==> config.mk <==
export PLATFORM = asap7
export DESIGN_NAME = fpu_int2float
export DESIGN_NICKNAME = d
export VERILOG_FILES = /design/src/rtl/fpu_int2float.sv
export SDC_FILE = /design/constraint.sdc
export NUM_CORES = 1
export LEC_CHECK = 0
export BUFFER_PORTS_ARGS = -buffer_cell BUFx4_ASAP7_75t_R
export CAP_MARGIN = 20
export CORE_MARGIN = 1
export CORE_UTILIZATION = 30
export CORNER = BC
export CTS_CLUSTER_SIZE = 28
export DETAILED_ROUTE_END_ITERATION = 6
export PLACE_DENSITY_LB_ADDON = 0.08
export SYNTH_ARGS = -nofsm -noshare
export SYNTH_HDL_FRONTEND = slang
export SYNTH_SLANG_ARGS = --single-unit
==> constraint.sdc <==
# times in ps, capacitances in fF
create_clock -name clock100KHz -period 270 [get_ports clock100KHz]
set_input_delay 54 -clock clock100KHz [delete_from_list [all_inputs] [get_ports clock100KHz]]
set_output_delay 54 -clock clock100KHz [all_outputs]
set_load 10 [all_outputs]
==> src/rtl/fpu_int2float.sv <==
// ============================================================================
//  Module      : fpu_int2float
//  Description : Multi-cycle converter from a 32-bit signed two's-complement
//                integer to the packed float format
//                {sign[31], exp[30:25] (bias BIAS), frac[24:0] (hidden 1)}.
//                The magnitude is normalised one bit per cycle, then rounded
//                to nearest, ties to even.
//  Ports       : clock100KHz - clock, rising edge
//                reset       - synchronous, active-low reset
//                start       - conversion request, sampled only while idle
//                int_in      - signed integer operand, sampled with start
//                busy        - high while a conversion is in flight
//                done        - one-cycle pulse, result valid from this cycle
//                data_out    - packed float result
//                status_out  - one-hot: 0001 exact, 0010 inexact
//                              (0100 overflow / 1000 underflow never occur)
//  Revision    : 1.0 - initial release
// ============================================================================
`default_nettype none

module fpu_int2float #(
    parameter int BIAS = 31
) (
    input  logic        clock100KHz,
    input  logic        reset,
    input  logic        start,
    input  logic [31:0] int_in,
    output logic        busy,
    output logic        done,
    output logic [31:0] data_out,
    output logic [3:0]  status_out
);

    typedef enum logic [1:0] {
        S_IDLE  = 2'd0,
        S_NORM  = 2'd1,
        S_ROUND = 2'd2
    } state_t;

    // A magnitude with its MSB at bit 31 has unbiased exponent 31.
    localparam logic [5:0] c_EXP_INIT   = 6'(BIAS + 31);
    localparam logic [3:0] c_ST_EXACT   = 4'b0001;
    localparam logic [3:0] c_ST_INEXACT = 4'b0010;

    state_t      state_q, state_d;
    logic        sign_q;
    logic [31:0] mag_q;
    logic [5:0]  exp_q;
    logic        zero_q;
    logic        busy_q;
    logic        done_q;
    logic [31:0] data_q;
    logic [3:0]  status_q;

    logic [31:0] w_mag_in;
    logic [24:0] w_frac;
    logic        w_guard;
    logic        w_sticky;
    logic        w_round_up;
    logic [25:0] w_frac_sum;
    logic [24:0] w_frac_rnd;
    logic [5:0]  w_exp_rnd;

    // Two's-complement negate; 0x80000000 maps onto 2^31, which fits unsigned.
    assign w_mag_in = int_in[31] ? (~int_in + 32'd1) : int_in;

    // Rounding on the normalised magnitude (bit 31 is the hidden one).
    assign w_frac     = mag_q[30:6];
    assign w_guard    = mag_q[5];
    assign w_sticky   = |mag_q[4:0];
    assign w_round_up = w_guard & (w_sticky | w_frac[0]);
    assign w_frac_sum = {1'b0, w_frac} + 26'(w_round_up);
    // A carry out of the fraction leaves it zero and bumps the exponent.
    assign w_frac_rnd = w_frac_sum[24:0];
    assign w_exp_rnd  = exp_q + 6'(w_frac_sum[25]);

    always_comb begin
        state_d = state_q;
        case (state_q)
            S_IDLE: begin
                if (start) begin
                    state_d = (int_in == 32'd0) ? S_ROUND : S_NORM;
                end
            end
            S_NORM: begin
                if (mag_q[31]) begin
                    state_d = S_ROUND;
                end
            end
            S_ROUND: begin
                state_d = S_IDLE;
            end
            default: begin
                state_d = S_IDLE;
            end
        endcase
    end

    always_ff @(posedge clock100KHz) begin
        if (!reset) begin
            state_q  <= S_IDLE;
            sign_q   <= 1'b0;
            mag_q    <= 32'd0;
            exp_q    <= 6'd0;
            zero_q   <= 1'b0;
            busy_q   <= 1'b0;
            done_q   <= 1'b0;
            data_q   <= 32'd0;
            status_q <= 4'b0000;
        end else begin
            state_q <= state_d;
            // busy follows the state being entered, so it drops in the done cycle.
            busy_q  <= (state_d != S_IDLE);
            done_q  <= 1'b0;
            case (state_q)
                S_IDLE: begin
                    if (start) begin
                        sign_q <= int_in[31];
                        mag_q  <= w_mag_in;
                        exp_q  <= c_EXP_INIT;
                        zero_q <= (int_in == 32'd0);
                    end
                end
                S_NORM: begin
                    if (!mag_q[31]) begin
                        mag_q <= mag_q << 1;
                        exp_q <= exp_q - 6'd1;
                    end
                end
                S_ROUND: begin
                    data_q   <= zero_q ? 32'd0 : {sign_q, w_exp_rnd, w_frac_rnd};
                    status_q <= (w_guard | w_sticky) ? c_ST_INEXACT : c_ST_EXACT;
                    done_q   <= 1'b1;
                end
                default: begin
                end
            endcase
        end
    end

    assign busy       = busy_q;
    assign done       = done_q;
    assign data_out   = data_q;
    assign status_out = status_q;

endmodule

`default_nettype wire

==> flow_metrics.env, run 1 <==
export IMPL_status="completed"
export IMPL_max_stage_delay_ps=41
export IMPL_dieArea_sq_um=289
export IMPL_fin_tns_setup_ps=0
export IMPL_m4_usage_pct=1.47
export IMPL_cp_cell_sequence="OR4x1 -> OR4x1 -> OR3x2 -> OR4x1 -> XOR2x2 -> AO32x1"
export IMPL_cts_resized=0
export IMPL_yosysWarnings=1
export IMPL_slowest_stage="DFFHQNx1"
export IMPL_rsz0062_at_grt="no"
export IMPL_rows=55
export IMPL_cts_htree_levels=3
export IMPL_end_kind="flip-flop"
export IMPL_p_switching_w=0.000348
export IMPL_cts_root_buf="BUFx4"
export IMPL_clk_latency_ps=48
export IMPL_hold_viol=0
export IMPL_fin_nets=659
export IMPL_critical_path_top_delay_family="simple AND/OR/NAND/NOR gates"
export IMPL_p_sw_share_pct=29.3
export IMPL_p_comb_share_pct=28.2
export IMPL_syn_area_per_cell_sq_um=0.123
export IMPL_fmax_mhz=4110
export IMPL_top_usage_layer="M2"
export IMPL_async_reset_ff_share_pct=0
export IMPL_ant_nets=0
export IMPL_crit_top_cell="OR4x1"
export IMPL_synth_seq_cells=78
export IMPL_route_m3_wl_um=704
export IMPL_hold_path_class="in2reg"
export IMPL_hold_path_cell_count=2
export IMPL_pwr_share_seq_pct=43.7
export IMPL_routed_wl_um=1600
export IMPL_drc_errors=0
export IMPL_multi_input_area_sq_um=38.8
export IMPL_fin_area_sq_um=80.1
export IMPL_layout_min_cycle_time_ps=243
export IMPL_dp_hpwl_um=1240
export IMPL_r2r_cells=6
export IMPL_grt_use_m3_pct=12.1
export IMPL_drv_slew=0
export IMPL_synth_top_area_share_pct=33.6
export IMPL_grt_use_total_pct=6.84
export IMPL_drtPass1Iterations=4
export IMPL_tightest_slew_ps=78.1
export IMPL_p_total_w=0.00119
export IMPL_grtUsagem2_pct=17.7
export IMPL_syn_to_final_growth_pct=18.5
export IMPL_power_leakage_nw=52.3
export IMPL_cp_max_fo=7
export IMPL_cts_tree="done"
export IMPL_finalClockSkew_ps=2.98
export IMPL_critPathLaunchType="flip-flop"
export IMPL_synth_ff_type="DFFHQNx1"
export IMPL_drv_cap=0
export IMPL_p_int_w=0.000840
export IMPL_cts_sinks=78
export IMPL_pin_count=73
export IMPL_synthCells=549
export IMPL_critPathBufInv=0
export IMPL_crit_required_ps=310
export IMPL_grt_max_degree=67
export IMPL_vias=5136
export IMPL_ir_drop_uv=2870
export IMPL_wl_m2_um=773
export IMPL_yosysMostFrequentCell="DFFHQNx1"
export IMPL_pwr_share_clk_pct=28.1
export IMPL_start_util_pct=30.4
export IMPL_place_gp_congestion=0.540
export IMPL_finalSetupViolCount=0
export IMPL_period_share_pct=90.1
export IMPL_synth_area_leaders="DFFHQNx1, OA21x2, AO32x1"
export IMPL_drt_vias_per_instance=6.95
export IMPL_slew_limit_headroom_pct=75.6
export IMPL_drt_iter0_drc=122
export IMPL_wire_per_inst_um=2.17
export IMPL_synth_top_area_cell="DFFHQNx1"
export IMPL_antennaDiodeCount=0
export IMPL_dieHeight_um=17.0
export IMPL_core_area_sq_um=222
export IMPL_synthTopCellsByCount="DFFHQNx1, INVx1, OA21x2, BUFx2, NAND2x1"
export IMPL_drive_above_1_share_pct=43.7
export IMPL_arrival_ps=283
export IMPL_cp_num_cells=6
export IMPL_crit_type="reg2reg"
export IMPL_clock_path_buffers=2
export IMPL_fillerInstances=1116
export IMPL_grt_overflow=0
export IMPL_syn_cell_area_sq_um=67.6
export IMPL_synthDistinctLibCells=30
export IMPL_dpl_cell_area_sq_um=78.1
export IMPL_synth_seq_area_share_pct=33.6
export IMPL_routed_wl_m4_um=78
export IMPL_grt_pass1_vias=4766
export IMPL_grt_pass1_wl_um=2470
export IMPL_cts_made_buffers=9
export IMPL_cts_setup_buffers=0
export IMPL_portBuffers=70
export IMPL_seq_area_sq_um=22.7
export IMPL_power_density_nw_per_um2=14800
export IMPL_die_w_um=17.0
export IMPL_cts_clk_slew_worst_paths_ps=19
export IMPL_hold_buffers=0
[worst reg2reg max path: cells and delay by family (launching register included)]
family / cells / stage delay (ps)
simple gates: 4 / 148
flops: 1 / 41
compound gates: 1 / 17
xor+xnor: 1 / 28
[worst paths after layout]
kind | start | slack [ps] | to
max | mag_q[17] | 27 | data_out[27]
min | int_in[0] | 29 | mag_q[0]
max reg2reg | mag_q[17] | 27 | data_out[27]
min reg2reg | data_out[20] | 44 | data_out[20]
[per-stage QoR]
| step | std cells | setup slack, ps | utilization (%) | hold slack [ps] |
|---|---|---|---|---|
| after detailed placement | 723 | 15.8 | 35.2 | 43.7 |
| after floorplan | 550 | 8.58 | - | 48.9 |
| after global routing | 739 | 21.9 | 36.1 | 26.8 |
| after CTS | 739 | 26.5 | 36.1 | 28.0 |
| after global placement | 723 | 17.1 | 35.2 | 43.3 |
| final | 739 | 26.8 | 36.1 | 29.3 |
[cell type report]
type                       instances  area share (%)
clock buffer                      15            2.40
clock inverter                     1          0.0910
inverter                          70            3.82
multi-input combinational        359            48.4
sequential                        78            28.4
tap                              110            4.00
tie                                2           0.109
timing repair buffer             104            12.8
[cells by family (layout without fill, tap and decap cells)]
family	Yosys count	after routing	share of synthesized area, %
compound gates	177	177	29.5
xor+xnor	32	32	7.59
buf+inv	111	190	8.97
flops	78	78	33.6
other cells	1	2	0.0647
simple gates	150	150	20.2
[routing by layer]
layer  up-vias  share of wire (%)
M5           0                2.7
M6           0                  0
M7           -                  0
M1        2087                  -
M3         199                 44
M2        2813                 48
M4          37                4.9
[cells in the final DEF, fill, tap and decap left out, types with 12 or more instances in the layout]
master    netlist  routed
BUFx3           1      32
INVx1          70      70
XOR2x2         17      17
XNOR2x2        15      15
OA211x2        29      29
OR4x1          16      16
NAND2x1        35      35
AND2x2         26      26
AND3x1         13      13
AO21x1         32      32
AO32x1         32      32
OAI21x1        12      12
DFFHQNx1       78      78
OR2x2          17      17
OA21x2         44      44
OR3x1          28      28
BUFx4           0      79
[registers in the layout, summed over array words and instances, names as in the netlist]
signal	count
data_out	32
mag_q	32
exp_q	6
state_q	2
status_out	2
busy	1
done	1
sign_q	1
zero_q	1
[power groups by stage]
stage	clock network (W)	logic, W	registers, W
2_1_floorplan	0	0.000264	0.000533
3_3_place_gp	0	0.000335	0.000536
3_5_place_dp	0	0.000335	0.000536
4_1_cts	0.000339	0.000336	0.000519
5_1_grt	0.000352	0.000350	0.000521
6_report	0.000334	0.000335	0.000519
Note: power is estimated with default switching activity, not from simulation.
==> run 2: changes to the inputs <==
--- a/config.mk
+++ b/config.mk
@@ -5,13 +5,13 @@
 export SDC_FILE = /design/constraint.sdc
 export NUM_CORES = 1
 export LEC_CHECK = 0
-export BUFFER_PORTS_ARGS = -buffer_cell BUFx4_ASAP7_75t_R
 export CAP_MARGIN = 20
 export CORE_MARGIN = 1
-export CORE_UTILIZATION = 30
+export CORE_UTILIZATION = 45
 export CORNER = BC
 export CTS_CLUSTER_SIZE = 28
 export DETAILED_ROUTE_END_ITERATION = 6
+export DONT_BUFFER_PORTS = 1
 export PLACE_DENSITY_LB_ADDON = 0.08
 export SYNTH_ARGS = -nofsm -noshare
 export SYNTH_HDL_FRONTEND = slang
==> run 2 against run 1 <==
- global-route usage grew 1.3 points
- setup slack lost 19 ps
- fmax shrank 7.4%
- critical path type unchanged
- critical endpoint unchanged
- largest power group unchanged
- highest routed layer unchanged
==> flow_metrics.env, run 2 (synthesis results as in run 1) <==
export IMPL_status="completed"
export IMPL_instances_no_fill=638
export IMPL_dp_cells=623
export IMPL_ir_drop_uv=3760
export IMPL_drt_vias_per_instance=7.50
export IMPL_drtPass1Iterations=4
export IMPL_start_util_pct=45.6
export IMPL_pwr_share_clk_pct=25.8
export IMPL_power_density_nw_per_um2=15300
export IMPL_ant_nets=0
export IMPL_dp_hpwl_um=1050
export IMPL_fmax_mhz=3810
export IMPL_cts_tree="done"
export IMPL_cp_max_fo=10
export IMPL_slew_limit_headroom_pct=75.2
export IMPL_r2r_start="mag_q[8]"
export IMPL_hold_viol=0
export IMPL_cts_made_buffers=9
export IMPL_fin_area_sq_um=71.1
export IMPL_period_share_pct=97.2
export IMPL_crit_type="reg2reg"
export IMPL_power_leakage_nw=44.5
export IMPL_min_from="reset"
export IMPL_portBuffers=0
export IMPL_tightest_slew_ps=79.3
export IMPL_finalClockSkew_ps=3.29
export IMPL_final_common_cell="DFFHQNx1"
export IMPL_drc_errors=0
export IMPL_grt_pass1_wl_um=2160
export IMPL_antennaDiodeCount=0
export IMPL_p_sw_share_pct=28.9
export IMPL_die_w_um=14.3
export IMPL_p_switching_w=0.000315
export IMPL_critPathLaunchType="flip-flop"
export IMPL_p_comb_share_pct=26.1
export IMPL_fin_nets=579
export IMPL_critical_path_top_delay_family="simple AND/OR/NAND/NOR gates"
export IMPL_routed_wl_um=1410
export IMPL_cts_resized=0
export IMPL_crit_top_cell="OR5x1"
export IMPL_wire_per_inst_um=2.21
export IMPL_cts_setup_buffers=0
export IMPL_drv_cap=0
export IMPL_crit_path_start="mag_q[8]"
export IMPL_crit_required_ps=310
export IMPL_hold_buffers=0
export IMPL_fin_tns_setup_ps=0
export IMPL_drt_iter0_drc=151
export IMPL_grt_max_degree=68
export IMPL_rows=45
export IMPL_pwr_share_seq_pct=48.0
export IMPL_clk_latency_ps=47
export IMPL_grt_overflow=0
export IMPL_max_stage_delay_ps=56
export IMPL_clock_path_buffers=2
export IMPL_vias=4783
export IMPL_cts_clk_slew_worst_paths_ps=19
export IMPL_finalSetupViolCount=0
export IMPL_critPathBufInv=0
export IMPL_dieHeight_um=14.3
export IMPL_place_gp_congestion=0.536
export IMPL_end_kind="flip-flop"
export IMPL_final_cell_mix="DFFHQNx1, INVx1, OA21x2"
export IMPL_p_int_w=0.000774
export IMPL_dpl_cell_area_sq_um=69.5
export IMPL_pin_count=73
export IMPL_slowest_stage="OR5x1"
export IMPL_arrival_ps=302
export IMPL_cts_sinks=78
export IMPL_core_area_sq_um=148
export IMPL_rsz0062_at_grt="no"
export IMPL_grt_use_total_pct=8.15
export IMPL_drive_above_1_share_pct=35.4
export IMPL_cp_cell_sequence="OR5x1 -> OR5x1 -> OR3x2 -> OR4x1 -> XOR2x2 -> AO32x1"
export IMPL_grt_pass1_vias=4178
export IMPL_syn_to_final_growth_pct=5.15
export IMPL_cts_root_buf="BUFx4"
export IMPL_layout_min_cycle_time_ps=263
export IMPL_drv_slew=0
export IMPL_dieArea_sq_um=203
export IMPL_hold_path_class="in2reg"
export IMPL_cts_htree_levels=3
-- run 2: stage by stage --
stage	total power, W	setup slack [ps]	utilization [%]	hold slack [ps]
final	0.00109	7.47	48.0	11.8
after global routing	0.00112	1.99	48.0	8.60
after CTS	0.00109	7.19	48.0	10.8
after detailed placement	0.000823	4.57	46.9	52.8
after global placement	0.000820	6.38	46.9	52.4
after floorplan	0.000797	8.58	-	48.9
-- run 2: path summary, 6_finish.rpt --
path / to / slack, ps / cells after the start
max reg2reg: data_out[27] / 7 / 6
max: data_out[27] / 7 / 6
min reg2reg: mag_q[0] / 53 / 2
min: data_out[22] / 12 / 1
-- run 2: final cells by class --
cell class / instances / area, sq um
Fill cell: 791 / 77.2
Timing Repair Buffer: 24 / 2.22
Clock buffer: 15 / 1.60
Inverter: 70 / 3.06
Multi-Input combinational cell: 359 / 38.8
Tap cell: 90 / 2.62
Sequential cell: 78 / 22.7
Tie cell: 2 / 0.0875
-- run 2: power by group through the flow --
stage                     Clock, W  Combinational (W)  Sequential, W
after floorplan                  0           0.000264       0.000533
after global placement           0           0.000282       0.000538
after detailed placement         0           0.000284       0.000539
after CTS                 0.000284           0.000284       0.000523
after global routing      0.000296           0.000296       0.000526
final                     0.000281           0.000285       0.000523
-- run 2: metal layers --
layer	wire length (um)	vias to the layer above	global-route usage (%)	part of all wire, %
M5	51	0	2.95	3.6
M1	-	1926	-	-
M6	0	0	0	0
M4	134	42	2.47	9.5
M7	0	-	0	0
M2	640	2560	21.1	45
M3	581	255	13.6	41
-- run 2: worst reg2reg max path, delay by kind of cell (launching register included) --
| kind | cells | stage delay, ps |
|---|---|---|
| AND/OR/NAND/NOR | 4 | 173 |
| flip-flops | 1 | 39 |
| XOR/XNOR | 1 | 28 |
| AO/OA/AOI/OAI | 1 | 17 |
==> run 3: changes to the inputs <==
--- a/config.mk
+++ b/config.mk
@@ -7,7 +7,7 @@
 export LEC_CHECK = 0
 export CAP_MARGIN = 20
 export CORE_MARGIN = 1
-export CORE_UTILIZATION = 45
+export CORE_UTILIZATION = 64
 export CORNER = BC
 export CTS_CLUSTER_SIZE = 28
 export DETAILED_ROUTE_END_ITERATION = 6
==> run 3 against run 2 <==
- largest power group unchanged
- largest cell class unchanged
- clock power down 5%
- final area down 1.6%
- register-to-register slack better by 3 ps
- core utilization up 21 points
- clock skew up 0.82 ps
- flip-flop and latch count unchanged
- sequential share of layout area up 0.53 points
- total power down 1.9%
- highest routed layer unchanged
==> flow_metrics.env, run 3 (synthesis results as in run 1) <==
export IMPL_status="completed"
export IMPL_slew_limit_headroom_pct=63.6
export IMPL_critPathBufInv=0
export IMPL_core_area_sq_um=102
export IMPL_fin_area_sq_um=69.9
export IMPL_p_switching_w=0.000318
export IMPL_drtPass1Iterations=4
export IMPL_drc_errors=0
export IMPL_drv_slew=0
export IMPL_fin_nets=573
export IMPL_cts_tree="done"
export IMPL_finalClockSkew_ps=4.11
export IMPL_arrival_ps=299
export IMPL_slowest_stage="OR5x2"
export IMPL_drt_vias_per_instance=7.83
export IMPL_fin_tns_setup_ps=0
export IMPL_finalSetupViolCount=0
export IMPL_pwr_share_seq_pct=49.0
export IMPL_drive_above_1_share_pct=35.0
export IMPL_die_w_um=12.3
export IMPL_p_total_w=0.00107
export IMPL_critPathLaunchType="flip-flop"
export IMPL_place_gp_congestion=0.524
export IMPL_power_leakage_nw=43.4
export IMPL_grt_use_m3_pct=19.4
export IMPL_drv_cap=0
export IMPL_p_comb_share_pct=26.0
export IMPL_crit_required_ps=309
export IMPL_power_density_nw_per_um2=15300
export IMPL_min_from="int_in[0]"
export IMPL_setup_ws_ps=10.0
export IMPL_dp_hpwl_um=974
export IMPL_routed_wl_m4_um=161
export IMPL_grt_overflow=0
export IMPL_cts_made_buffers=9
export IMPL_crit_path_start="mag_q[8]"
export IMPL_layout_min_cycle_time_ps=260
export IMPL_period_share_pct=96.3
export IMPL_route_m3_wl_um=572
export IMPL_grt_max_degree=68
export IMPL_critical_path_top_delay_family="simple AND/OR/NAND/NOR gates"
export IMPL_hold_path_class="in2reg"
export IMPL_ir_drop_uv=5610
export IMPL_pin_count=73
export IMPL_cts_sinks=78
export IMPL_r2r_start="mag_q[8]"
export IMPL_cts_root_buf="BUFx2"
export IMPL_r2r_cells=6
export IMPL_end_kind="flip-flop"
export IMPL_max_stage_delay_ps=53
export IMPL_cts_setup_buffers=0
export IMPL_clock_path_buffers=2
export IMPL_hold_path_cell_count=1
export IMPL_fmax_mhz=3850
export IMPL_final_cell_mix="DFFHQNx1, INVx1, OA21x2"
export IMPL_start_util_pct=66.3
export IMPL_wire_per_inst_um=2.09
export IMPL_crit_type="reg2reg"
export IMPL_r2r_end="data_out[27]"
export IMPL_rows=37
export IMPL_p_int_w=0.000750
export IMPL_grt_use_total_pct=10.6
export IMPL_hold_viol=0
export IMPL_cp_cell_sequence="OR5x1 -> OR5x2 -> OR3x2 -> OR4x1 -> XOR2x2 -> AO32x1"
export IMPL_ant_nets=0
export IMPL_dpl_worst_slack_ps=4.30
export IMPL_m4_usage_pct=3.94
export IMPL_p_sw_share_pct=29.8
export IMPL_routed_wl_um=1290
export IMPL_vias=4833
export IMPL_cp_num_cells=6
export IMPL_dpl_cell_area_sq_um=68.4
export IMPL_grt_pass1_vias=4418
export IMPL_grt_pass1_wl_um=2090
export IMPL_pwr_share_clk_pct=25.0
export IMPL_syn_to_final_growth_pct=3.43
export IMPL_wl_m2_um=507
export IMPL_drt_iter0_drc=178
export IMPL_tightest_slew_ps=117
export IMPL_antennaDiodeCount=0
export IMPL_grtUsagem2_pct=25.4
export IMPL_hold_buffers=0
export IMPL_rsz0062_at_grt="no"
export IMPL_dieHeight_um=12.3
export IMPL_cts_htree_levels=3
export IMPL_cts_clk_slew_worst_paths_ps=28
export IMPL_hold_slack_ps=9.05
export IMPL_final_common_cell="DFFHQNx1"
export IMPL_clk_latency_ps=48
export IMPL_dieArea_sq_um=151
export IMPL_r2r_setup_slack_ps=10
export IMPL_portBuffers=0
export IMPL_top_usage_layer="M2"
export IMPL_cp_max_fo=10
export IMPL_min_to="mag_q[0]"
==> run 3: metrics by stage <==
stage               instances  util (%)
CTS                       617      68.6
finish                    617      68.6
global placement          601      67.1
global route              617      68.6
floorplan                 550         -
detailed placement        601      67.1
==> run 3: worst max-delay path by stage <==
stage                               to  slack [ps]
final                     data_out[27]          10
after global routing      data_out[27]           1
after CTS                 data_out[27]           4
after detailed placement  data_out[27]           4
after global placement    data_out[27]           8
after floorplan           data_out[27]           9
==> run 3: timing repair <==
action	4_1_cts	5_1_grt
setup endpoints to repair	0	2
gates resized for setup	0	1
endpoints found under the hold margin	0	0
==> run 3: layer usage <==
metal,vias to the layer above,share of wire [%]
M3,314,44
M5,0,3.7
M2,2567,39
M7,-,0
M4,37,12
M6,0,0
M1,1915,-
==> run 3: area by class of cell <==
type	count	area, sq um
clock inverter	2	0.146
tie	2	0.0875
timing repair buffer	18	1.57
multi-input combinational	359	38.8
fill	551	32.0
inverter	70	3.06
tap	74	2.16
sequential	78	22.7
clock buffer	14	1.39
==> run 3: power by group through the flow <==
stage | registers (W) | clock network, W | logic (W)
2_1_floorplan | 0.000533 | 0 | 0.000264
3_3_place_gp | 0.000540 | 0 | 0.000273
3_5_place_dp | 0.000541 | 0 | 0.000276
4_1_cts | 0.000523 | 0.000267 | 0.000277
5_1_grt | 0.000527 | 0.000279 | 0.000289
6_report | 0.000524 | 0.000267 | 0.000277
